===== src/rtl/mem_port_arbiter_pkg.sv =====
// Shared types and constants for the unified memory port arbiter.
// The FSM state encodings, the instruction width and the SADR status code live here.
package mem_port_arbiter_pkg;

  localparam int INSTR_W = 80;
  localparam int DATA_W  = 64;
  localparam int CNT_W   = 8;

  // Status code raised downstream when f_err_o / m_err_o is set.
  localparam logic [3:0] SADR = 4'h3;

  typedef enum logic [1:0] {
    ARB_IDLE   = 2'd0,
    ARB_BUSY_F = 2'd1,
    ARB_BUSY_M = 2'd2
  } arb_state_e;

  // Data wins a tie unless it took the previous grant.
  function automatic logic pick_m(input logic f_elig, input logic m_elig, input logic last_m);
    return m_elig & (~f_elig | ~last_m);
  endfunction

endpackage


===== src/rtl/mem_port_arbiter_if.sv =====
// Fetch, data and bus signals of the memory port arbiter.
// The arb modport is the arbiter's view; env is the pipeline/memory side.
interface mem_port_arbiter_if
  import mem_port_arbiter_pkg::*;
#(
  parameter int ADDR_W = 64
);
  logic               f_req_i;
  logic [ADDR_W-1:0]  f_addr_i;
  logic               f_flush_i;
  logic [INSTR_W-1:0] f_instr_o;
  logic               f_valid_o;
  logic               f_err_o;
  logic               f_wait_o;

  logic               m_req_i;
  logic               m_we_i;
  logic [ADDR_W-1:0]  m_addr_i;
  logic [DATA_W-1:0]  m_wdata_i;
  logic [DATA_W-1:0]  m_rdata_o;
  logic               m_valid_o;
  logic               m_err_o;
  logic               m_wait_o;

  logic               mem_req_o;
  logic               mem_we_o;
  logic [ADDR_W-1:0]  mem_addr_o;
  logic [DATA_W-1:0]  mem_wdata_o;
  logic [INSTR_W-1:0] mem_rdata_i;
  logic               mem_ready_i;
  logic               mem_err_i;

  modport arb (
    input  f_req_i, f_addr_i, f_flush_i,
    output f_instr_o, f_valid_o, f_err_o, f_wait_o,
    input  m_req_i, m_we_i, m_addr_i, m_wdata_i,
    output m_rdata_o, m_valid_o, m_err_o, m_wait_o,
    output mem_req_o, mem_we_o, mem_addr_o, mem_wdata_o,
    input  mem_rdata_i, mem_ready_i, mem_err_i
  );

  modport env (
    output f_req_i, f_addr_i, f_flush_i,
    input  f_instr_o, f_valid_o, f_err_o, f_wait_o,
    output m_req_i, m_we_i, m_addr_i, m_wdata_i,
    input  m_rdata_o, m_valid_o, m_err_o, m_wait_o,
    input  mem_req_o, mem_we_o, mem_addr_o, mem_wdata_o,
    output mem_rdata_i, mem_ready_i, mem_err_i
  );
endinterface


===== src/rtl/mem_port_arbiter_timeout_ctr.sv =====
// Saturating wait-cycle counter for one bus transaction.
// expired is high in the wait cycle that brings the count to TIMEOUT.
module mem_timeout_ctr
  import mem_port_arbiter_pkg::*;
#(
  parameter int TIMEOUT = 255
) (
  input  logic clk,
  input  logic rst_n,
  input  logic clr,
  input  logic en,
  output logic expired
);
  localparam logic [CNT_W-1:0] LIMIT = CNT_W'(TIMEOUT);
  localparam logic [CNT_W-1:0] LAST  = CNT_W'(TIMEOUT - 1);

  logic [CNT_W-1:0] cnt;

  always_ff @(posedge clk or negedge rst_n) begin
    if (!rst_n) begin
      cnt <= '0;
    end else if (clr) begin
      cnt <= '0;
    end else if (en && cnt != LIMIT) begin
      cnt <= cnt + 1'b1;
    end
  end

  assign expired = (cnt >= LAST);

endmodule


===== src/rtl/mem_port_arbiter.sv =====
// Shares the unified memory port between instruction fetch and data access,
// sequencing one variable-latency bus transaction at a time.
//
// state      | meaning
// ARB_IDLE   | no transaction in flight, arbitrate eligible requests
// ARB_BUSY_F | fetch transaction on the bus
// ARB_BUSY_M | data transaction on the bus
module mem_port_arbiter
  import mem_port_arbiter_pkg::*;
#(
  parameter int ADDR_W  = 64,
  parameter int TIMEOUT = 255
) (
  input logic          clk,
  input logic          rst_n,
  mem_port_arbiter_if.arb bus
);
  arb_state_e        state;
  logic              last_m;
  logic              drop_f;
  logic              f_elig, m_elig, grant_m, grant_f;
  logic              busy, expired, done, done_err;
  logic [ADDR_W-1:0] addr_sel;

  // A requester's req is still high in its own valid cycle; mask it.
  assign f_elig   = bus.f_req_i & ~bus.f_valid_o & ~bus.f_flush_i;
  assign m_elig   = bus.m_req_i & ~bus.m_valid_o;
  assign grant_m  = (state == ARB_IDLE) & pick_m(f_elig, m_elig, last_m);
  assign grant_f  = (state == ARB_IDLE) & f_elig & ~grant_m;
  assign addr_sel = grant_m ? bus.m_addr_i : bus.f_addr_i;

  assign busy     = (state != ARB_IDLE);
  assign done     = busy & (bus.mem_ready_i | expired);
  assign done_err = bus.mem_ready_i ? bus.mem_err_i : 1'b1;

  assign bus.f_wait_o = bus.f_req_i & ~bus.f_valid_o;
  assign bus.m_wait_o = bus.m_req_i & ~bus.m_valid_o;

  mem_timeout_ctr #(.TIMEOUT(TIMEOUT)) u_timeout (
    .clk     (clk),
    .rst_n   (rst_n),
    .clr     (grant_m | grant_f),
    .en      (busy & ~bus.mem_ready_i),
    .expired (expired)
  );

  always_ff @(posedge clk or negedge rst_n) begin
    if (!rst_n) begin
      state           <= ARB_IDLE;
      last_m          <= 1'b0;
      drop_f          <= 1'b0;
      bus.mem_req_o   <= 1'b0;
      bus.mem_we_o    <= 1'b0;
      bus.mem_addr_o  <= '0;
      bus.mem_wdata_o <= '0;
      bus.f_instr_o   <= '0;
      bus.f_valid_o   <= 1'b0;
      bus.f_err_o     <= 1'b0;
      bus.m_rdata_o   <= '0;
      bus.m_valid_o   <= 1'b0;
      bus.m_err_o     <= 1'b0;
    end else begin
      bus.f_valid_o <= 1'b0;
      bus.m_valid_o <= 1'b0;
      case (state)
        ARB_IDLE: begin
          if (grant_m || grant_f) begin
            bus.mem_req_o  <= 1'b1;
            bus.mem_addr_o <= addr_sel;
            last_m         <= grant_m;
          end
          if (grant_m) begin
            bus.mem_we_o    <= bus.m_we_i;
            bus.mem_wdata_o <= bus.m_wdata_i;
            state           <= ARB_BUSY_M;
          end else if (grant_f) begin
            bus.mem_we_o <= 1'b0;
            drop_f       <= 1'b0;
            state        <= ARB_BUSY_F;
          end
        end
        ARB_BUSY_F: begin
          if (bus.f_flush_i) drop_f <= 1'b1;
          if (done) begin
            bus.mem_req_o <= 1'b0;
            state         <= ARB_IDLE;
            // A flushed fetch still finishes on the bus but is discarded.
            if (!(drop_f || bus.f_flush_i)) begin
              bus.f_valid_o <= 1'b1;
              bus.f_err_o   <= done_err;
              bus.f_instr_o <= done_err ? '0 : bus.mem_rdata_i;
            end
          end
        end
        ARB_BUSY_M: begin
          if (done) begin
            bus.mem_req_o <= 1'b0;
            state         <= ARB_IDLE;
            bus.m_valid_o <= 1'b1;
            bus.m_err_o   <= done_err;
            bus.m_rdata_o <= (done_err || bus.mem_we_o) ? '0 : bus.mem_rdata_i[DATA_W-1:0];
          end
        end
        default: begin
          bus.mem_req_o <= 1'b0;
          state         <= ARB_IDLE;
        end
      endcase
    end
  end

endmodule

===== src/flat_wrapper.sv =====
// flat-port wrapper written by rule: the top's interface ports become plain ports
module mem_port_arbiter_flat import mem_port_arbiter_pkg::*;
#(
  parameter int ADDR_W  = 64,
  parameter int TIMEOUT = 255
)
  (clk, rst_n, bus_f_req_i, bus_f_addr_i, bus_f_flush_i, bus_f_instr_o, bus_f_valid_o, bus_f_err_o, bus_f_wait_o, bus_m_req_i, bus_m_we_i, bus_m_addr_i, bus_m_wdata_i, bus_m_rdata_o, bus_m_valid_o, bus_m_err_o, bus_m_wait_o, bus_mem_req_o, bus_mem_we_o, bus_mem_addr_o, bus_mem_wdata_o, bus_mem_rdata_i, bus_mem_ready_i, bus_mem_err_i);
  mem_port_arbiter_if #(.ADDR_W(ADDR_W)) bus_i ();
  input logic clk;
  input logic rst_n;
  input wire logic [$bits(bus_i.f_req_i)-1:0] bus_f_req_i;
  input wire logic [$bits(bus_i.f_addr_i)-1:0] bus_f_addr_i;
  input wire logic [$bits(bus_i.f_flush_i)-1:0] bus_f_flush_i;
  output wire logic [$bits(bus_i.f_instr_o)-1:0] bus_f_instr_o;
  output wire logic [$bits(bus_i.f_valid_o)-1:0] bus_f_valid_o;
  output wire logic [$bits(bus_i.f_err_o)-1:0] bus_f_err_o;
  output wire logic [$bits(bus_i.f_wait_o)-1:0] bus_f_wait_o;
  input wire logic [$bits(bus_i.m_req_i)-1:0] bus_m_req_i;
  input wire logic [$bits(bus_i.m_we_i)-1:0] bus_m_we_i;
  input wire logic [$bits(bus_i.m_addr_i)-1:0] bus_m_addr_i;
  input wire logic [$bits(bus_i.m_wdata_i)-1:0] bus_m_wdata_i;
  output wire logic [$bits(bus_i.m_rdata_o)-1:0] bus_m_rdata_o;
  output wire logic [$bits(bus_i.m_valid_o)-1:0] bus_m_valid_o;
  output wire logic [$bits(bus_i.m_err_o)-1:0] bus_m_err_o;
  output wire logic [$bits(bus_i.m_wait_o)-1:0] bus_m_wait_o;
  output wire logic [$bits(bus_i.mem_req_o)-1:0] bus_mem_req_o;
  output wire logic [$bits(bus_i.mem_we_o)-1:0] bus_mem_we_o;
  output wire logic [$bits(bus_i.mem_addr_o)-1:0] bus_mem_addr_o;
  output wire logic [$bits(bus_i.mem_wdata_o)-1:0] bus_mem_wdata_o;
  input wire logic [$bits(bus_i.mem_rdata_i)-1:0] bus_mem_rdata_i;
  input wire logic [$bits(bus_i.mem_ready_i)-1:0] bus_mem_ready_i;
  input wire logic [$bits(bus_i.mem_err_i)-1:0] bus_mem_err_i;
  assign bus_i.f_req_i = bus_f_req_i;
  assign bus_i.f_addr_i = bus_f_addr_i;
  assign bus_i.f_flush_i = bus_f_flush_i;
  assign bus_f_instr_o = bus_i.f_instr_o;
  assign bus_f_valid_o = bus_i.f_valid_o;
  assign bus_f_err_o = bus_i.f_err_o;
  assign bus_f_wait_o = bus_i.f_wait_o;
  assign bus_i.m_req_i = bus_m_req_i;
  assign bus_i.m_we_i = bus_m_we_i;
  assign bus_i.m_addr_i = bus_m_addr_i;
  assign bus_i.m_wdata_i = bus_m_wdata_i;
  assign bus_m_rdata_o = bus_i.m_rdata_o;
  assign bus_m_valid_o = bus_i.m_valid_o;
  assign bus_m_err_o = bus_i.m_err_o;
  assign bus_m_wait_o = bus_i.m_wait_o;
  assign bus_mem_req_o = bus_i.mem_req_o;
  assign bus_mem_we_o = bus_i.mem_we_o;
  assign bus_mem_addr_o = bus_i.mem_addr_o;
  assign bus_mem_wdata_o = bus_i.mem_wdata_o;
  assign bus_i.mem_rdata_i = bus_mem_rdata_i;
  assign bus_i.mem_ready_i = bus_mem_ready_i;
  assign bus_i.mem_err_i = bus_mem_err_i;
  mem_port_arbiter #(.ADDR_W(ADDR_W), .TIMEOUT(TIMEOUT)) u_core (.clk(clk), .rst_n(rst_n), .bus(bus_i));
endmodule

===== config.mk =====
export PLATFORM = asap7
export DESIGN_NAME = mem_port_arbiter_flat
export DESIGN_NICKNAME = d
export VERILOG_FILES = /design/src/rtl/mem_port_arbiter_pkg.sv /design/src/rtl/mem_port_arbiter_if.sv /design/src/rtl/mem_port_arbiter_timeout_ctr.sv /design/src/rtl/mem_port_arbiter.sv /design/src/flat_wrapper.sv
export SDC_FILE = /design/constraint.sdc
export NUM_CORES = 1
export LEC_CHECK = 0
export BUFFER_PORTS_ARGS = -buffer_cell BUFx2_ASAP7_75t_R
export CELL_PAD_IN_SITES_DETAIL_PLACEMENT = 0
export CELL_PAD_IN_SITES_GLOBAL_PLACEMENT = 1
export CORE_MARGIN = 2
export CORE_UTILIZATION = 44
export CORNER = BC
export CTS_BUF_LIST = BUFx2_ASAP7_75t_R
export DETAILED_ROUTE_END_ITERATION = 12
export GPL_ROUTABILITY_DRIVEN = 0
export PLACE_DENSITY = 0.95
export SYNTH_ARGS = -nofsm -noshare
export SYNTH_HDL_FRONTEND = slang
export SYNTH_SLANG_ARGS = --single-unit

===== constraint.sdc =====
# times in ps, capacitances in fF
create_clock -name clk -period 430 [get_ports clk]
set_input_delay 21.5 -clock clk [delete_from_list [all_inputs] [get_ports clk]]
set_output_delay 21.5 -clock clk [all_outputs]
set_load 3 [all_outputs]

===== asap7_excerpts/config.mk =====
# From asap7/config.mk (excerpt)
# The design's config.mk overrides what is set with ?=.
export DONT_USE_CELLS          = *x1p*_ASAP7* *xp*_ASAP7*
export DONT_USE_CELLS          += SDF* ICG*
export PLACE_DENSITY ?= 0.60
export MIN_ROUTING_LAYER       ?= M2
export MIN_CLK_ROUTING_LAYER   ?= M4
export MAX_ROUTING_LAYER       ?= M7

===== asap7_excerpts/tech.lef =====
# From asap7/lef/asap7_tech_1x_201209.lef (excerpt)
LAYER M2
  TYPE ROUTING ;
  DIRECTION HORIZONTAL ;
  WIDTH 0.018 ;
  PITCH 0.045 0.036 ;
END M2
LAYER M3
  TYPE ROUTING ;
  DIRECTION VERTICAL ;
  PITCH 0.036 ;
  WIDTH 0.018 ;
END M3
LAYER M4
  TYPE ROUTING ;
  DIRECTION HORIZONTAL ;
  PITCH 0.048 ;
  WIDTH 0.024 ;
END M4
LAYER M5
  TYPE ROUTING ;
  DIRECTION VERTICAL ;
  PITCH 0.048 ;
  WIDTH 0.024 ;
END M5
LAYER M6
  TYPE ROUTING ;
  DIRECTION HORIZONTAL ;
  PITCH 0.064 ;
  WIDTH 0.032 ;
END M6
LAYER M7
  TYPE ROUTING ;
  DIRECTION VERTICAL ;
  PITCH 0.064 ;
  WIDTH 0.032 ;
  TYPE ROUTING ;
  DIRECTION VERTICAL ;
END M7
# From asap7/lef/asap7sc7p5t_28_R_1x_220121a.lef (excerpt)
SITE asap7sc7p5t
  CLASS CORE ;
  SIZE 0.054 BY 0.270 ;
END asap7sc7p5t

===== asap7_excerpts/setRC.tcl =====
# From asap7/setRC.tcl (excerpt)
# kohm/um and fF/um, for estimates until the routed wires are extracted.
set_layer_rc -layer M2 -resistance 4.62311E-02 -capacitance 1.84542E-01
set_layer_rc -layer M3 -resistance 3.63251E-02 -capacitance 1.53955E-01
set_layer_rc -layer M4 -resistance 2.03083E-02 -capacitance 1.89434E-01
set_layer_rc -layer M5 -resistance 1.93005E-02 -capacitance 1.71593E-01
set_layer_rc -layer M6 -resistance 1.18619E-02 -capacitance 1.76146E-01
set_layer_rc -layer M7 -resistance 1.25311E-02 -capacitance 1.47030E-01
set_wire_rc -signal -resistance 3.23151E-02 -capacitance 1.73323E-01
set_wire_rc -clock -resistance 5.13971E-02 -capacitance 1.44549E-01

===== asap7_excerpts/cells.lib =====
/* Parts of the Liberty data used for synthesis and timing (excerpt, values as in the source).
   Cells: for some kinds of gate, the type with the most total area after synthesis of run 1. Some
   cells of the worst setup path after synthesis of run 1 are included. Some of that path's arcs
   have their delay table, with only the index points near the path's slews and loads. Where several
   tables fit an arc's edges, the slowest sets its delay; tables that set no delay on this path are
   left out. Further tables are examples, with their first few index points only. All files have the
   units and conditions of the first. Other cells, attributes and tables are omitted. */
/* asap7/lib/NLDM/asap7sc7p5t_AO_RVT_FF_nldm_211120.lib.gz */
library (asap7sc7p5t_AO_RVT_FF_nldm_211120) {
  delay_model : table_lookup;
  capacitive_load_unit (1,ff);
  leakage_power_unit : "1pW";
  time_unit : "1ps";
  voltage_unit : "1V";
  input_threshold_pct_fall : 50;
  input_threshold_pct_rise : 50;
  nom_temperature : 0;
  nom_voltage : 0.77;
  output_threshold_pct_fall : 50;
  output_threshold_pct_rise : 50;
  slew_lower_threshold_pct_fall : 10;
  slew_lower_threshold_pct_rise : 10;
  slew_upper_threshold_pct_fall : 90;
  slew_upper_threshold_pct_rise : 90;
  operating_conditions (PVT_0P77V_0C) {
    process : 1;
    temperature : 0;
    voltage : 0.77;
  }
  lu_table_template (delay_template_7x7_x1) {
    variable_1 : input_net_transition;
    variable_2 : total_output_net_capacitance;
  }
  cell (AO221x2_ASAP7_75t_R) {
    area : 0.16038;
    pin (Y) {
      direction : output;
      function : "(A1 * A2) + (B1 * B2) + (C)";
      timing () {
        related_pin : "C";
        timing_sense : positive_unate;
        timing_type : combinational;
        when : "(A1 * !A2 * !B1 * !B2)";
        cell_rise (delay_template_7x7_x1) {
          index_1 ("5, 10, 20");
          index_2 ("1.44, 2.88");
          values ( \
            "15.7891, 18.2479", \
            "17.3737, 19.8283", \
            "20.392, 22.8311" \
          );
        }
      }
    }
    pin (A1) {
      direction : input;
      capacitance : 0.523944;
    }
    pin (A2) {
      direction : input;
      capacitance : 0.489429;
    }
    pin (B1) {
      direction : input;
      capacitance : 0.570629;
    }
    pin (B2) {
      direction : input;
      capacitance : 0.537131;
    }
    pin (C) {
      direction : input;
      capacitance : 0.533998;
    }
  }
  cell (AO22x1_ASAP7_75t_R) {
    area : 0.13122;
    leakage_power () {
      value : 71.8776;
    }
    pin (Y) {
      direction : output;
      function : "(A1 * A2) + (B1 * B2)";
    }
    pin (A1) {
      direction : input;
      capacitance : 0.415121;
    }
    pin (A2) {
      direction : input;
      capacitance : 0.451093;
    }
    pin (B1) {
      direction : input;
      capacitance : 0.439486;
    }
    pin (B2) {
      direction : input;
      capacitance : 0.466129;
    }
  }
}
/* asap7/lib/NLDM/asap7sc7p5t_INVBUF_RVT_FF_nldm_220122.lib.gz */
library (asap7sc7p5t_INVBUF_RVT_FF_nldm_211120) {
  lu_table_template (delay_template_7x7_x1) {
    variable_1 : input_net_transition;
    variable_2 : total_output_net_capacitance;
  }
  power_lut_template (power_template_7x7_x1) {
    variable_1 : input_transition_time;
    variable_2 : total_output_net_capacitance;
  }
  cell (BUFx3_ASAP7_75t_R) {
    area : 0.08748;
    pin (Y) {
      direction : output;
      function : "A";
      timing () {
        related_pin : "A";
        timing_sense : positive_unate;
        timing_type : combinational;
        cell_rise (delay_template_7x7_x1) {
          index_1 ("5, 10, 20");
          index_2 ("2.88, 5.76, 11.52, 23.04");
          values ( \
            "13.2707, 16.1685, 21.4832, 31.7658", \
            "14.7776, 17.6644, 22.9715, 33.2555", \
            "17.495, 20.3944, 25.6585, 35.9459" \
          );
        }
      }
    }
    pin (A) {
      direction : input;
      capacitance : 0.693513;
    }
  }
  cell (BUFx6f_ASAP7_75t_R) {
    area : 0.1458;
    pin (Y) {
      direction : output;
      function : "A";
      timing () {
        related_pin : "A";
        timing_sense : positive_unate;
        timing_type : combinational;
        cell_rise (delay_template_7x7_x1) {
          index_1 ("5, 10, 20");
          index_2 ("2.88, 5.76, 11.52");
          values ( \
            "11.1796, 12.8783, 15.8158", \
            "12.7552, 14.4453, 17.3573", \
            "15.2904, 17.0001, 19.9247" \
          );
        }
      }
    }
    pin (A) {
      direction : input;
      capacitance : 1.33316;
    }
  }
  cell (INVx1_ASAP7_75t_R) {
    area : 0.04374;
    leakage_power () {
      value : 32.6162;
    }
    pin (Y) {
      direction : output;
      function : "!A";
      internal_power () {
        related_pin : "A";
        rise_power (power_template_7x7_x1) {
          index_1 ("5, 10, 20");
          index_2 ("0.72, 1.44");
          values ( \
            "0.156114, 0.160783", \
            "0.150311, 0.153121", \
            "0.152338, 0.153436" \
          );
        }
      }
    }
    pin (A) {
      direction : input;
      capacitance : 0.683716;
    }
  }
}
/* asap7/lib/NLDM/asap7sc7p5t_OA_RVT_FF_nldm_211120.lib.gz */
library (asap7sc7p5t_OA_RVT_FF_nldm_211120) {
  lu_table_template (delay_template_7x7_x1) {
    variable_1 : input_net_transition;
    variable_2 : total_output_net_capacitance;
  }
  cell (OA211x2_ASAP7_75t_R) {
    area : 0.11664;
    leakage_power () {
      value : 109.87;
    }
    pin (Y) {
      direction : output;
      function : "(A1 * B * C) + (A2 * B * C)";
    }
    pin (A1) {
      direction : input;
      capacitance : 0.541166;
    }
    pin (A2) {
      direction : input;
      capacitance : 0.570419;
    }
    pin (B) {
      direction : input;
      capacitance : 0.437017;
    }
    pin (C) {
      direction : input;
      capacitance : 0.447261;
    }
  }
  cell (OA21x2_ASAP7_75t_R) {
    area : 0.10206;
    pin (Y) {
      direction : output;
      function : "(A1 * B) + (A2 * B)";
      timing () {
        related_pin : "B";
        timing_sense : positive_unate;
        timing_type : combinational;
        when : "(A1 * !A2)";
        cell_rise (delay_template_7x7_x1) {
          index_1 ("10, 20");
          index_2 ("1.44, 2.88");
          values ( \
            "17.1387, 19.688", \
            "18.9316, 21.4773" \
          );
        }
      }
    }
    pin (A1) {
      direction : input;
      capacitance : 0.618357;
    }
    pin (A2) {
      direction : input;
      capacitance : 0.64849;
    }
    pin (B) {
      direction : input;
      capacitance : 0.636321;
    }
  }
}
/* asap7/lib/NLDM/asap7sc7p5t_SIMPLE_RVT_FF_nldm_211120.lib.gz */
library (asap7sc7p5t_SIMPLE_RVT_FF_nldm_250407) {
  lu_table_template (delay_template_7x7) {
    variable_1 : input_net_transition;
    variable_2 : total_output_net_capacitance;
  }
  cell (AND2x4_ASAP7_75t_R) {
    area : 0.1458;
    pin (Y) {
      direction : output;
      function : "(A * B)";
      timing () {
        related_pin : "B";
        timing_sense : positive_unate;
        timing_type : combinational;
        cell_rise (delay_template_7x7) {
          index_1 ("40, 80");
          index_2 ("2.88, 5.76");
          values ( \
            "21.4356, 23.9774", \
            "25.8018, 28.368" \
          );
        }
      }
    }
    pin (A) {
      direction : input;
      capacitance : 1.12829;
    }
    pin (B) {
      direction : input;
      capacitance : 1.0873;
    }
  }
  cell (AND5x1_ASAP7_75t_R) {
    area : 0.11664;
    pin (Y) {
      direction : output;
      function : "(A * B * C * D * E)";
      timing () {
        related_pin : "D";
        timing_sense : positive_unate;
        timing_type : combinational;
        cell_rise (delay_template_7x7) {
          index_1 ("10, 20, 40");
          index_2 ("5.76, 11.52");
          values ( \
            "43.6827, 59.6158", \
            "45.0067, 60.9195", \
            "47.126, 63.0928" \
          );
        }
      }
    }
    pin (A) {
      direction : input;
      capacitance : 0.565781;
    }
    pin (B) {
      direction : input;
      capacitance : 0.521039;
    }
    pin (C) {
      direction : input;
      capacitance : 0.519626;
    }
    pin (D) {
      direction : input;
      capacitance : 0.519304;
    }
    pin (E) {
      direction : input;
      capacitance : 0.560405;
    }
  }
}
/* asap7/lib/NLDM/asap7sc7p5t_SEQ_RVT_FF_nldm_220123.lib */
library (asap7sc7p5t_SEQ_RVT_FF_nldm_220123) {
  lu_table_template (delay_template_7x7) {
    variable_1 : input_net_transition;
    variable_2 : total_output_net_capacitance;
  }
  power_lut_template (passive_power_template_7x1) {
    variable_1 : input_transition_time;
  }
  cell (DFFASRHQNx1_ASAP7_75t_R) {
    area : 0.37908;
    leakage_power () {
      value : 190.671;
    }
    pin (QN) {
      direction : output;
      function : "IQN";
      timing () {
        related_pin : "CLK";
        timing_sense : non_unate;
        timing_type : rising_edge;
        cell_rise (delay_template_7x7) {
          index_1 ("5, 10, 20");
          index_2 ("1.44, 2.88, 5.76");
          values ( \
            "40.4758, 46.3054, 55.9834", \
            "42.001, 47.8334, 57.5094", \
            "44.7092, 50.5411, 60.2201" \
          );
        }
      }
    }
    pin (CLK) {
      direction : input;
      capacitance : 0.503152;
      internal_power () {
        when : "(!D * !RESETN * !SETN * !QN)";
        rise_power (passive_power_template_7x1) {
          index_1 ("5, 10");
          values ( \
            "0.3345, 0.32966" \
          );
        }
      }
    }
    pin (D) {
      direction : input;
      capacitance : 0.623429;
    }
    pin (RESETN) {
      direction : input;
      capacitance : 0.802909;
    }
    pin (SETN) {
      direction : input;
      capacitance : 1.16446;
    }
    ff (IQN,IQNN) {
      clear : "!SETN";
      clocked_on : "CLK";
      next_state : "!D";
      preset : "!RESETN";
    }
  }
}

======== Word level (Yosys, flattened, before mapping) ========
Cells that the tools add are included.
storage, ports and cells
  logic and storage cells ................. 86
  input port bits ......................... 280
  register bits ........................... 290
operators by class
  equality and inequality tests ........... 9
  reductions and logical operators ........ 18
  magnitude comparators ................... 1
  muxes and demuxes ....................... 23
  bitwise operators ....................... 20
  $add $sub $neg .......................... 1
operators by type and width
  cell                 count
  $mux 64              2
  $mux 80              1
  $mux 8               2
  $mux 1               12
  $reduce_and 2->1     6
  $and 1x1->1          9
  $add 8x1->8 const B  1
  $ge 8x8->1 const B   1
  $ne 8x8->1 const B   1
  $not 1->1            8
  $reduce_bool 2->1    4
  $mux 2               3
  $ne 2x2->1 const B   3
  $ne 2x1->1 const B   2
  $pmux 1 s2           2
  $pmux 2 s2           1
  $reduce_and 4->1     1
  $logic_or 1x1->1     3
  $ne 3x1->1 const B   1
  $or 1x1->1           3
  $reduce_and 3->1     1
  $eq 2x1->1 const B   1
  $eq 2x2->1 const B   1
  $logic_not 2->1      1
  other kinds (2)      2

======== Longest topological paths before layout ========
Gate-level depths: netlist of run 1.
  depth in word-level cells ............... 12
  gate-level depth with buffers ........... 6

======== By module ========
From an unflattened synthesis of run 1, not the netlist that was laid out.
second synthesis, totals
  cells, all modules ...................... 1,270
  area, all modules ....................... 192.281 µm²
modules (own cells, without submodules)
  module            seq. area each (µm²)  cells an instance  area an instance (µm²)  times used
  mem_port_arbiter  106.901               1,225              185.895                 1
  mem_timeout_ctr   3.033                 45                 6.386                   1

======== Worst setup path after synthesis of run 1 ========
No wires, ideal clock.
  path kind ............................... register to register
  start point ............................. register u_core.state[0]
  end point ............................... register, netlist name u_core.bus.mem_addr_o[44]
  clock period less this slack ............ 191.4 ps
  library setup time ...................... 14.8 ps
  stages on the path, launching flop included .. 7
  slack ................................... 238.6 ps
  arrival ................................. 176.5 ps
  path buffers ............................ 2
  data required time ...................... 415.2 ps
  cells stage by stage .................... DFFASRHQNx1 AND2x4 AND5x1 BUFx6f BUFx3 OA21x2 AO221x2
between the ends
  longest elaborated chain between the ends .. 6
  elaborated cells between the ends (all ways) .. 8
  classes of those cells .................. 1 x mux; 4 x bitwise; 3 x reduce/logical
RTL lines
  item                               line                                                                    source
  start: declaration                 mem_port_arbiter.sv:18                                                  arb_state_e state;
  start signal: assignment           mem_port_arbiter.sv:49                                                  state <= ARB_IDLE;
  start signal: assignment           mem_port_arbiter.sv:75                                                  state <= ARB_BUSY_M;
  start signal: assignment           mem_port_arbiter.sv:79                                                  state <= ARB_BUSY_F;
  $logic_not 2->1 *                  mem_port_arbiter.sv:28, mem_port_arbiter.sv:29, mem_port_arbiter.sv:65
  $and 1x1->1                        mem_port_arbiter.sv:28                                                  assign grant_m = (state == ARB_IDLE) & pick_m(f_elig, m_elig, last_m);
  $not 1->1                          mem_port_arbiter.sv:29                                                  assign grant_f = (state == ARB_IDLE) & f_elig & ~grant_m;
  $and 1x1->1                        mem_port_arbiter.sv:29
  $logic_or 1x1->1                   mem_port_arbiter.sv:67                                                  if (grant_m || grant_f) begin
  $reduce_and 2->1 (no source line)  --
Every way passes the cells marked *; elsewhere a longest branch is shown, timed or not.
A chain may end at the register's enable or synchronous reset.

======== Worst setup path after layout of run 1 ========
  start point ............................. register u_core.state[0]
  end point ............................... register, netlist name u_core.bus.mem_addr_o[48]
between the ends
  longest elaborated chain between the ends .. 6
  elaborated cells between the ends (all ways) .. 8
  classes of those cells .................. 1 x mux; 4 x bitwise; 3 x reduce/logical
RTL lines
  item                               line
  $logic_not 2->1 *                  mem_port_arbiter.sv:28, mem_port_arbiter.sv:29, mem_port_arbiter.sv:65
  $and 1x1->1                        mem_port_arbiter.sv:28
  $not 1->1                          mem_port_arbiter.sv:29
  $and 1x1->1                        mem_port_arbiter.sv:29
  $logic_or 1x1->1                   mem_port_arbiter.sv:67
  $reduce_and 2->1 (no source line)  --
Marked as above.

======== The excerpt's cells in the synthesized netlist of run 1 ========
cells by type
  cell type                      count  area of all instances (µm²)
  DFFASRHQNx1                    290    109.933
  INVx1                          287    12.553
  AO22x1                         81     10.629
  OA211x2                        67     7.815
  AO221x2                        45     7.217
  OA21x2                         67     6.838
  BUFx3                          27     2.362
  BUFx6f                         8      1.166
  AND2x4                         1      0.146
  AND5x1                         1      0.117
  types not in the excerpt (21)  341    31.580
  total                          1,215  190.356

======== Slew, load and delay along the worst setup path after synthesis of run 1 ========
No wires, ideal clock.
start of the path
  path kind ............................... register to register
  clock arrival at the launching flip-flop .. 0.0 ps
arc by arc
  cell type    arc        edge in and out  input transition (ps)  load capacitance (fF)  cell delay (ps)  output arrival (ps)
  DFFASRHQNx1  CLK -> QN  rise -> rise     0.0                    5.38                   53.2             53.2
  AND2x4       B -> Y     rise -> rise     41.7                   4.69                   23.2             76.4
  AND5x1       D -> Y     rise -> rise     11.8                   1.91                   33.3             109.7
  BUFx6f       A -> Y     rise -> rise     19.3                   6.53                   17.2             126.9
  BUFx3        A -> Y     rise -> rise     10.2                   6.36                   18.3             145.2
  OA21x2       B -> Y     rise -> rise     15.9                   0.53                   16.6             161.7
  AO221x2      C -> Y     rise -> rise     6.3                    0.62                   14.8             176.5
at the end point
  arrival ................................. 176.5 ps
  data required time ...................... 415.2 ps
  slack ................................... 238.6 ps

==> impl_metrics.toml, run 1 <==
[critical_path]
worst_path_most_repeated_cell = "BUFx2"
critPathArrivalTime_ps = 423
cp_max_fo = 71
timing.critical_path.slowest_cell_delay_ps = 88
crit_chain = "AND2x4 > AND5x1 > BUFx3 > OA21x2 > AO221x2 > BUFx2 > BUFx2 > BUFx2"
cp.buffers_inverters = 4
crit_required_ps = 493
cp-start-kind = "register"
worst_path_max_delay_cell = "AND5x1"
crit_family = "simple AND/OR/NAND/NOR gates"
critical_setup_path_class = "reg2reg"
cp-end-kind = "register"

[cts]
htree_num_levels = 2
cts_buffers = 50
cts-root-buf = "BUFx2"
clk_transition_reported_paths_ps = 18
clkLatencyLatePin_ps = 76
cts_tree = "built"
cts_sinks = 290
max-clock-path-buffers = 3

[global_route]
number_of_global_route_vias_before_repair = 17100
total_grt_usage_pct = 12.6
grt_start_max_net_pins = 99
grt_pass1_wl_microns = 9880
globalRouteOverflowTotal = 0

[sta]
clock-skew-final_ps = 7.57
maxSlewViolCount = 0
slew_headroom_pct = 26.3
layout_worst_path_cycle_share_pct = 83.8
worst_slew_pin_slew_ps = 236
fmaxAchievable_mhz = 2780
tns_ps = 0
worst_hold_slack_ps = -10.7
timing.final.ws_setup_ps = 69.9
rsz0062_at_grt = "no"
setup_violations = 0
final_period_minus_worst_setup_slack_ps = 360
hold_violations = 27

[synthesis]
yosys_warns = 1
number_of_synthesized_register_bits = 290
yosysTopAreaCell = "DFFASRHQNx1"
yosysMostFrequentCell = "DFFASRHQNx1"
postSynthAreaPerCell_sq_um = 0.157
synth_flop_cell = "DFFASRHQNx1"
netlist-cell-type-count = 31
post_synth_instance_area_sq_um = 190
synthArstFlopShare_pct = 100
yosys-top-cells-count = "DFFASRHQNx1, INVx1, AO21x1"
yosys-top-cells-area = "DFFASRHQNx1, INVx1, AO22x1"
synthCells = 1215
synth_top_area_share_pct = 57.8
share_of_the_yosys_chip_area_belonging_to_registers_pct = 57.8

[route]
detailed_routed_wire_length_on_m3_microns = 4040
num_vias = 22100
avgViaCountPerCell = 6.95
drt_first_iter_violations = 626
m4WireLength_microns = 1710
drt_first_pass_iters = 4
detail_route.wirelength_microns = 8340
postRouteAntennaNets = 0
mean_routed_wirelength_per_cell_microns = 2.62
m2_length_microns = 2060
drc_errors = 0

[outcome]
violations_in_the_final_reports = "hold timing"
run_status = "complete, but fails checks"

[floorplan]
design.die.area_sq_um = 615
initial_utilization_pct = 44.7
floorplan.core_area_sq_um = 426
chipHeight_microns = 24.8
die_w_microns = 24.8
io-pin-count = 560
core.rowCount = 76

[power]
leakage_power_nw = 149
power_density_nw_per_um2 = 18500
worst_ir_drop_vdd_uv = 6970

[final_layout]
area.growth.synth_to_final_pct = 67.3
final_net_count = 3290
multi_input_comb_area_sq_um = 59.9
area.sequential_sq_um = 110
n_fill_cell = 1437
antennaDiodeCount = 0
layout-drive-gt1-share_pct = 61.9

[flow_run]
maximum_capacitance_violations = 0

[placement]
port_buffers = 559
dp_hpwl_microns = 4500
dpl_worst_slack_ps = 133

[hold_path]
hold_path_class = "in2reg"
power breakdown:
part	internal (W)	total (W)	switching [W]
combinational	0.00173	0.00347	0.00174
clock	0.000211	0.000593	0.000382
sequential	0.00163	0.00184	0.000205
cell type report:
class | count | share of cell area, %
clock inverters | 4 | 0.0733
flip-flops and latches | 290 | 34.5
tie cells | 290 | 3.98
multi-input cells | 541 | 18.8
well taps | 152 | 1.39
clock buffers | 69 | 1.58
inverters | 287 | 3.94
repair buffers | 1550 | 35.7
cells in the final DEF (no fill, tap or decap), types with 7 or more instances in the layout:
master and instances:
DFFASRHQNx1 290, AO22x1 81, OA211x2 67, AO221x2 45, OAI21x1 7, INVx1 287, OA21x2 67, BUFx3 11
BUFx2 1601, TIEHIx1 290, AND2x2 68, AO32x1 65, AO21x1 103
sequential cells by signal, indices dropped and copies added (netlist names):
name                    count
u_core.bus.f_err_o          1
u_core.bus.m_valid_o        1
u_core.last_m               1
u_core.u_timeout.cnt        8
u_core.bus.mem_req_o        1
u_core.bus.f_valid_o        1
u_core.state                2
u_core.bus.m_rdata_o       64
u_core.bus.f_instr_o       80
u_core.drop_f               1
u_core.bus.mem_we_o         1
u_core.bus.mem_wdata_o     64
u_core.bus.m_err_o          1
u_core.bus.mem_addr_o      64
logic make-up after synthesis:
| logic type | share of synthesized area, % |
|---|---|
| buffers and inverters | 10.8 |
| DFF | 57.8 |
| AOI/OAI and AO/OA | 26.6 |
| and+or+nand+nor | 4.73 |
| other | 0.0230 |
| adders and majority gates | 0.0689 |
final timing paths:
check	startpoint	endpoint	slack, ps	cells after the start
max in group asynchronous	rst_n	u_core.bus.mem_addr_o[63]$_DFFE_PN0P_	312	7
min in group asynchronous	rst_n	u_core.bus.mem_we_o$_DFFE_PN0P_	16	6
max	u_core.state[0]$_DFFE_PN0P_	u_core.bus.mem_addr_o[48]$_DFFE_PN0P_	70	8
max reg2reg	u_core.state[0]$_DFFE_PN0P_	u_core.bus.mem_addr_o[48]$_DFFE_PN0P_	70	8
min reg2reg	u_core.bus.f_err_o$_DFFE_PN0P_	u_core.bus.f_err_o$_DFFE_PN0P_	40	1
min	bus_mem_rdata_i[23]	u_core.bus.m_rdata_o[23]$_DFFE_PN0P_	-11	4
through the flow:
stage	total power (W)	area (sq um)	std cells	util, %
2_1_floorplan	0.00361	203	1504	-
3_3_place_gp	0.00436	242	2135	56.9
3_5_place_dp	0.00439	242	2135	56.9
4_1_cts	0.00526	279	2651	65.7
5_1_grt	0.00604	318	3183	74.8
6_report	0.00590	318	3183	74.8
worst register-to-register path, delay by kind of cell (launching register included):
family,cells,stage delay (ps)
and+or+nand+nor,2,161
buffers and inverters,4,83
AOI/OAI and AO/OA,2,46
DFF,1,59
metal layers:
metal  part of all wire [%]  track usage, %  up-vias
M7                    0.036               0        -
M6                    0.060               0        2
M5                      6.3            5.30        8
M4                       20            8.81      434
M3                       48            24.2     3038
M2                       25            24.3    11200
M1                        -               -     7423
repair_timing:
action	4_1_cts	5_1_grt
resized for setup	0	0
hold buffers	443	532
endpoints found under the setup margin	0	0
hold endpoints to repair	371	300
setup buffers	0	0
No activity file was read; power rests on OpenSTA's default activity.
==> run 2: changes to the inputs <==
CORE_UTILIZATION = 41   (was 44)
PLACE_DENSITY = 0.92   (was 0.95)
clock period = 370 ps   (was 430 ps; I/O delays follow)
==> impl_metrics.toml, run 2 (same netlist as run 1, synthesis figures left out) <==
[sta]
hold_violations = 56
fmaxAchievable_mhz = 3000
layout_worst_path_cycle_share_pct = 90.1
rsz0062_at_grt = "no"
final_period_minus_worst_setup_slack_ps = 333
tns_ps = 0
maxSlewViolCount = 0
setup_violations = 0
worst_slew_pin_slew_ps = 203
slew_headroom_pct = 36.4
worst_hold_slack_ps = -17.1
clock-skew-final_ps = 8.40

[cts]
cts_sinks = 290
clkLatencyLatePin_ps = 79
htree_num_levels = 2
cts_buffers = 50
cts-root-buf = "BUFx2"
max-clock-path-buffers = 3
cts_tree = "built"
clk_transition_reported_paths_ps = 19

[critical_path]
cp-end-kind = "register"
critical_setup_path_class = "reg2reg"
crit_start = "u_core.state[1]$_DFFE_PN0P_"
critical_path_destination = "u_core.bus.mem_wdata_o[61]$_DFFE_PN0P_"
critPathArrivalTime_ps = 394
worst_path_max_delay_cell = "AND4x1"
timing.critical_path.slowest_cell_delay_ps = 64
cp_max_fo = 60
worstReg2RegStart = "u_core.state[1]$_DFFE_PN0P_"
worst_path_most_repeated_cell = "BUFx2"
crit_family = "simple AND/OR/NAND/NOR gates"
crit-reg2reg-capture = "u_core.bus.mem_wdata_o[61]$_DFFE_PN0P_"
cp.buffers_inverters = 3
reg2regPathDepth = 7
crit_chain = "AND4x1 > OA21x2 > BUFx6f > AND2x2 > BUFx2 > AO21x1 > BUFx2"
crit_required_ps = 431
timing.critical_path.depth = 7
r2r_setup_slack_ps = 37
cp-start-kind = "register"

[floorplan]
chipHeight_microns = 25.5
floorplan.core_area_sq_um = 458
design.die.area_sq_um = 653
initial_utilization_pct = 41.5
core.rowCount = 79
die_w_microns = 25.5
io-pin-count = 560

[route]
drc_errors = 0
detailed_routed_wire_length_on_m3_microns = 3820
drt_first_pass_iters = 5
m2_length_microns = 2040
num_vias = 21600
drt_first_iter_violations = 650
detail_route.wirelength_microns = 8010
avgViaCountPerCell = 6.73
m4WireLength_microns = 1590
mean_routed_wirelength_per_cell_microns = 2.50
postRouteAntennaNets = 0

[power]
power.switching_w = 0.00266
power_density_nw_per_um2 = 21300
switching_share_pct = 39.1
cell_internal_power_w = 0.00415
power.clock.fraction_pct = 10.3
power.share.sequential_pct = 31.3
leakage_power_nw = 150
share_comb_of_total_power_pct = 58.4
worst_ir_drop_vdd_uv = 10000

[placement]
dp_hpwl_microns = 4460
post-place-cells = 2148
port_buffers = 559
post_dp_cell_area_sq_um = 243

[global_route]
number_of_global_route_vias_before_repair = 17100
grt_pass1_wl_microns = 9780
grt_start_max_net_pins = 82
total_grt_usage_pct = 11.8
globalRouteOverflowTotal = 0

[final_layout]
final_net_count = 3307
final_cell_area_sq_um = 320
area.sequential_sq_um = 110
regMostFlops = "u_core.bus.f_instr_o"
area.growth.synth_to_final_pct = 68.2
final_common_cell = "BUFx2"
finish.cell_count_without_fillers = 3210
fin_util_pct = 69.9
antennaDiodeCount = 0
layout-drive-gt1-share_pct = 62.2
multi_input_comb_area_sq_um = 59.9
flip_flop_count_of_the_largest_register_after_layout = 80
final_cell_mix = "BUFx2, DFFASRHQNx1, TIEHIx1"
n_fill_cell = 1721

[outcome]
violations_in_the_final_reports = "hold timing"
run_status = "complete, but fails checks"

[flow_run]
maximum_capacitance_violations = 0

[hold_path]
hold_path_class = "in2reg"
run 2: worst min-delay path by stage:
stage                         from                              endpoint  cells after the start
6_report       bus_mem_rdata_i[32]  u_core.bus.m_rdata_o[32]$_DFFE_PN0P_                      4
3_3_place_gp   bus_mem_rdata_i[69]  u_core.bus.f_instr_o[69]$_DFFE_PN0P_                      2
3_5_place_dp   bus_mem_rdata_i[66]  u_core.bus.f_instr_o[66]$_DFFE_PN0P_                      2
2_1_floorplan                rst_n        u_core.bus.f_err_o$_DFFE_PN0P_                      0
4_1_cts            bus_m_addr_i[7]  u_core.bus.mem_addr_o[7]$_DFFE_PN0P_                      2
5_1_grt        bus_mem_rdata_i[25]  u_core.bus.m_rdata_o[25]$_DFFE_PN0P_                      4
run 2: through the flow:
stage	setup WS, ps	total power, W
6_report	36.6	0.00681
5_1_grt	37.0	0.00699
4_1_cts	79.9	0.00613
3_5_place_dp	95.1	0.00511
3_3_place_gp	97.3	0.00508
2_1_floorplan	179	0.00420
run 2: metal layers:
layer  share of wire (%)  vias up  GRT usage [%]
M6                 0.075        2              0
M1                     -     7461              -
M2                    25    11000           23.1
M5                   6.9        8           6.28
M7                 0.050        -              0
M3                    48     2692           21.5
M4                    20      445           8.08
run 2: area by class of cell:
cell class,count,area share [%]
timing repair buffer,1567,35.9
sequential,290,34.3
multi-input combinational,541,18.7
tie,290,3.96
inverter,287,3.92
clock buffer,73,1.66
tap,158,1.44
clock inverter,4,0.0774
run 2: timing repair:
item	4_1_cts	5_1_grt
setup buffers	0	0
hold endpoints to repair	358	223
hold buffers	447	538
run 2: worst register-to-register path, stage delays in order (launching register included):
cell and delay (ps):
DFFASRHQNx1 59, AND4x1 64, OA21x2 54, BUFx6f 28, AND2x2 74, BUFx2 14, AO21x1 11, BUFx2 14
run 2: power by group through the flow:
stage	Clock [W]	Combinational, W	Sequential (W)
final	0.000703	0.00398	0.00213
after global routing	0.000746	0.00410	0.00215
after CTS	0.000692	0.00334	0.00210
after detailed placement	0	0.00298	0.00213
after global placement	0	0.00295	0.00212
after floorplan	0	0.00210	0.00209
==> run 3: changes to the inputs <==
MAX_ROUTING_LAYER = M5   (was default)
==> impl_metrics.toml, run 3 (same netlist as run 1, synthesis figures left out) <==
[cts]
clk_transition_reported_paths_ps = 20
cts_buffers = 49
cts_sinks = 290
clkLatencyLatePin_ps = 79
ctsResizeCount = 0
htree_num_levels = 2
max-clock-path-buffers = 3
cts-root-buf = "BUFx2"
cts_tree = "built"

[floorplan]
io-pin-count = 560
chipHeight_microns = 25.5
initial_utilization_pct = 41.5
core.rowCount = 79
design.die.area_sq_um = 653
floorplan.core_area_sq_um = 458
die_w_microns = 25.5

[sta]
clock-skew-final_ps = 9.45
maxSlewViolCount = 0
layout_worst_path_cycle_share_pct = 90.5
setup_violations = 0
final_period_minus_worst_setup_slack_ps = 335
slew_headroom_pct = 35.6
tns_ps = 0
hold_violations = 40
fmaxAchievable_mhz = 2990
rsz0062_at_grt = "no"
worst_hold_slack_ps = -17.0
worst_slew_pin_slew_ps = 206

[final_layout]
layout-drive-gt1-share_pct = 62.2
final_cell_mix = "BUFx2, DFFASRHQNx1, TIEHIx1"
flip_flop_count_of_the_largest_register_after_layout = 80
area.growth.synth_to_final_pct = 68.3
fin_util_pct = 69.9
final_common_cell = "BUFx2"
final_net_count = 3304
antennaDiodeCount = 0
regMostFlops = "u_core.bus.f_instr_o"

[global_route]
number_of_global_route_vias_before_repair = 17300
grt_start_max_net_pins = 98
total_grt_usage_pct = 15.9
grt_pass1_wl_microns = 10100
globalRouteOverflowTotal = 0

[flow_run]
maximum_capacitance_violations = 0

[critical_path]
critPathArrivalTime_ps = 397
cp-start-kind = "register"
cp_max_fo = 46
crit_required_ps = 432
cp-end-kind = "register"
r2r_setup_slack_ps = 35
critical_setup_path_class = "reg2reg"
reg2regPathDepth = 9

[power]
worst_ir_drop_vdd_uv = 10600
power_density_nw_per_um2 = 21000
leakage_power_nw = 150
power_w = 0.00673

[route]
detail_route.wirelength_microns = 7890
detailed_routed_wire_length_on_m3_microns = 3770
drt_first_pass_iters = 4
postRouteAntennaNets = 0
avgViaCountPerCell = 6.69
m2_length_microns = 2120
mean_routed_wirelength_per_cell_microns = 2.46
m4WireLength_microns = 1460
drc_errors = 0
top_routing_layer_in_use = "M5"
drt_first_iter_violations = 732
num_vias = 21500

[hold_path]
min_path_cells = 4
hold_path_class = "in2reg"

[outcome]
run_status = "complete, but fails checks"
violations_in_the_final_reports = "hold timing"

[placement]
port_buffers = 559
dp_hpwl_microns = 4420
-- run 3: cell types whose count changed in the layout (fill, tap and decap cells not counted) --
cell    previous run  this run
BUFx6f             6         8
BUFx2           1615      1609
INVx3              1         2
INVx2              3        10
BUFx3             17        14
-- run 3: final cells by class --
type,count,area (sq um)
timing repair buffer,1565,115
tie,290,12.7
sequential,290,110
clock buffer,68,4.96
inverter,287,12.6
multi-input combinational,541,59.9
clock inverter,12,0.729
tap,158,4.61
fill,1696,138
-- run 3: final timing paths --
path / from / to
worst max-delay path: u_core.state[1]$_DFFE_PN0P_ / u_core.bus.mem_addr_o[61]$_DFFE_PN0P_
worst min-delay path: bus_f_addr_i[56] / u_core.bus.mem_addr_o[56]$_DFFE_PN0P_
worst max register to register: u_core.state[1]$_DFFE_PN0P_ / u_core.bus.mem_addr_o[61]$_DFFE_PN0P_
worst min register to register: u_core.bus.m_err_o$_DFFE_PN0P_ / u_core.bus.m_err_o$_DFFE_PN0P_
max in group asynchronous: rst_n / u_core.bus.mem_addr_o[33]$_DFFE_PN0P_
min in group asynchronous: rst_n / u_core.bus.mem_addr_o[57]$_DFFE_PN0P_
-- run 3: critical path: stages, from the launching register on --
cell	delay (ps)
DFFASRHQNx1	60
AND4x1	64
OA21x2	48
BUFx6f	30
OA21x2	26
BUFx2	13
AO221x2	15
BUFx2	13
BUFx2	12
BUFx2	12
-- run 3: report_power, final --
group	total (W)	internal (W)	switching, W	leakage [nW]
Clock	0.000703	0.000251	0.000453	3.38
Sequential	0.00212	0.00190	0.000228	31.9
Combinational	0.00390	0.00194	0.00196	115
Total	0.00673	0.00409	0.00264	150
-- run 3: repair_timing --
action / in CTS / in global routing
hold endpoints to repair: 377 / 255
hold buffers: 447 / 537
endpoints found under the setup margin: 0 / 0
setup buffers: 0 / 0
-- run 3: per-layer routing --
metal	track usage, %	vias to the layer above
M2	24.1	11100
M5	5.40	0
M6	-	0
M4	8.25	401
M3	22.9	2518
M1	-	7459
M7	-	-
-- run 3: per-stage QoR --
| step | cell area [sq um] | std cells | setup slack, ps |
|---|---|---|---|
| final | 320 | 3211 | 35.0 |
| after detailed placement | 243 | 2147 | 93.0 |
| after global placement | 243 | 2147 | 98.0 |
| after global routing | 320 | 3211 | 33.6 |
| after CTS | 281 | 2674 | 77.4 |
| after floorplan | 203 | 1504 | 179 |
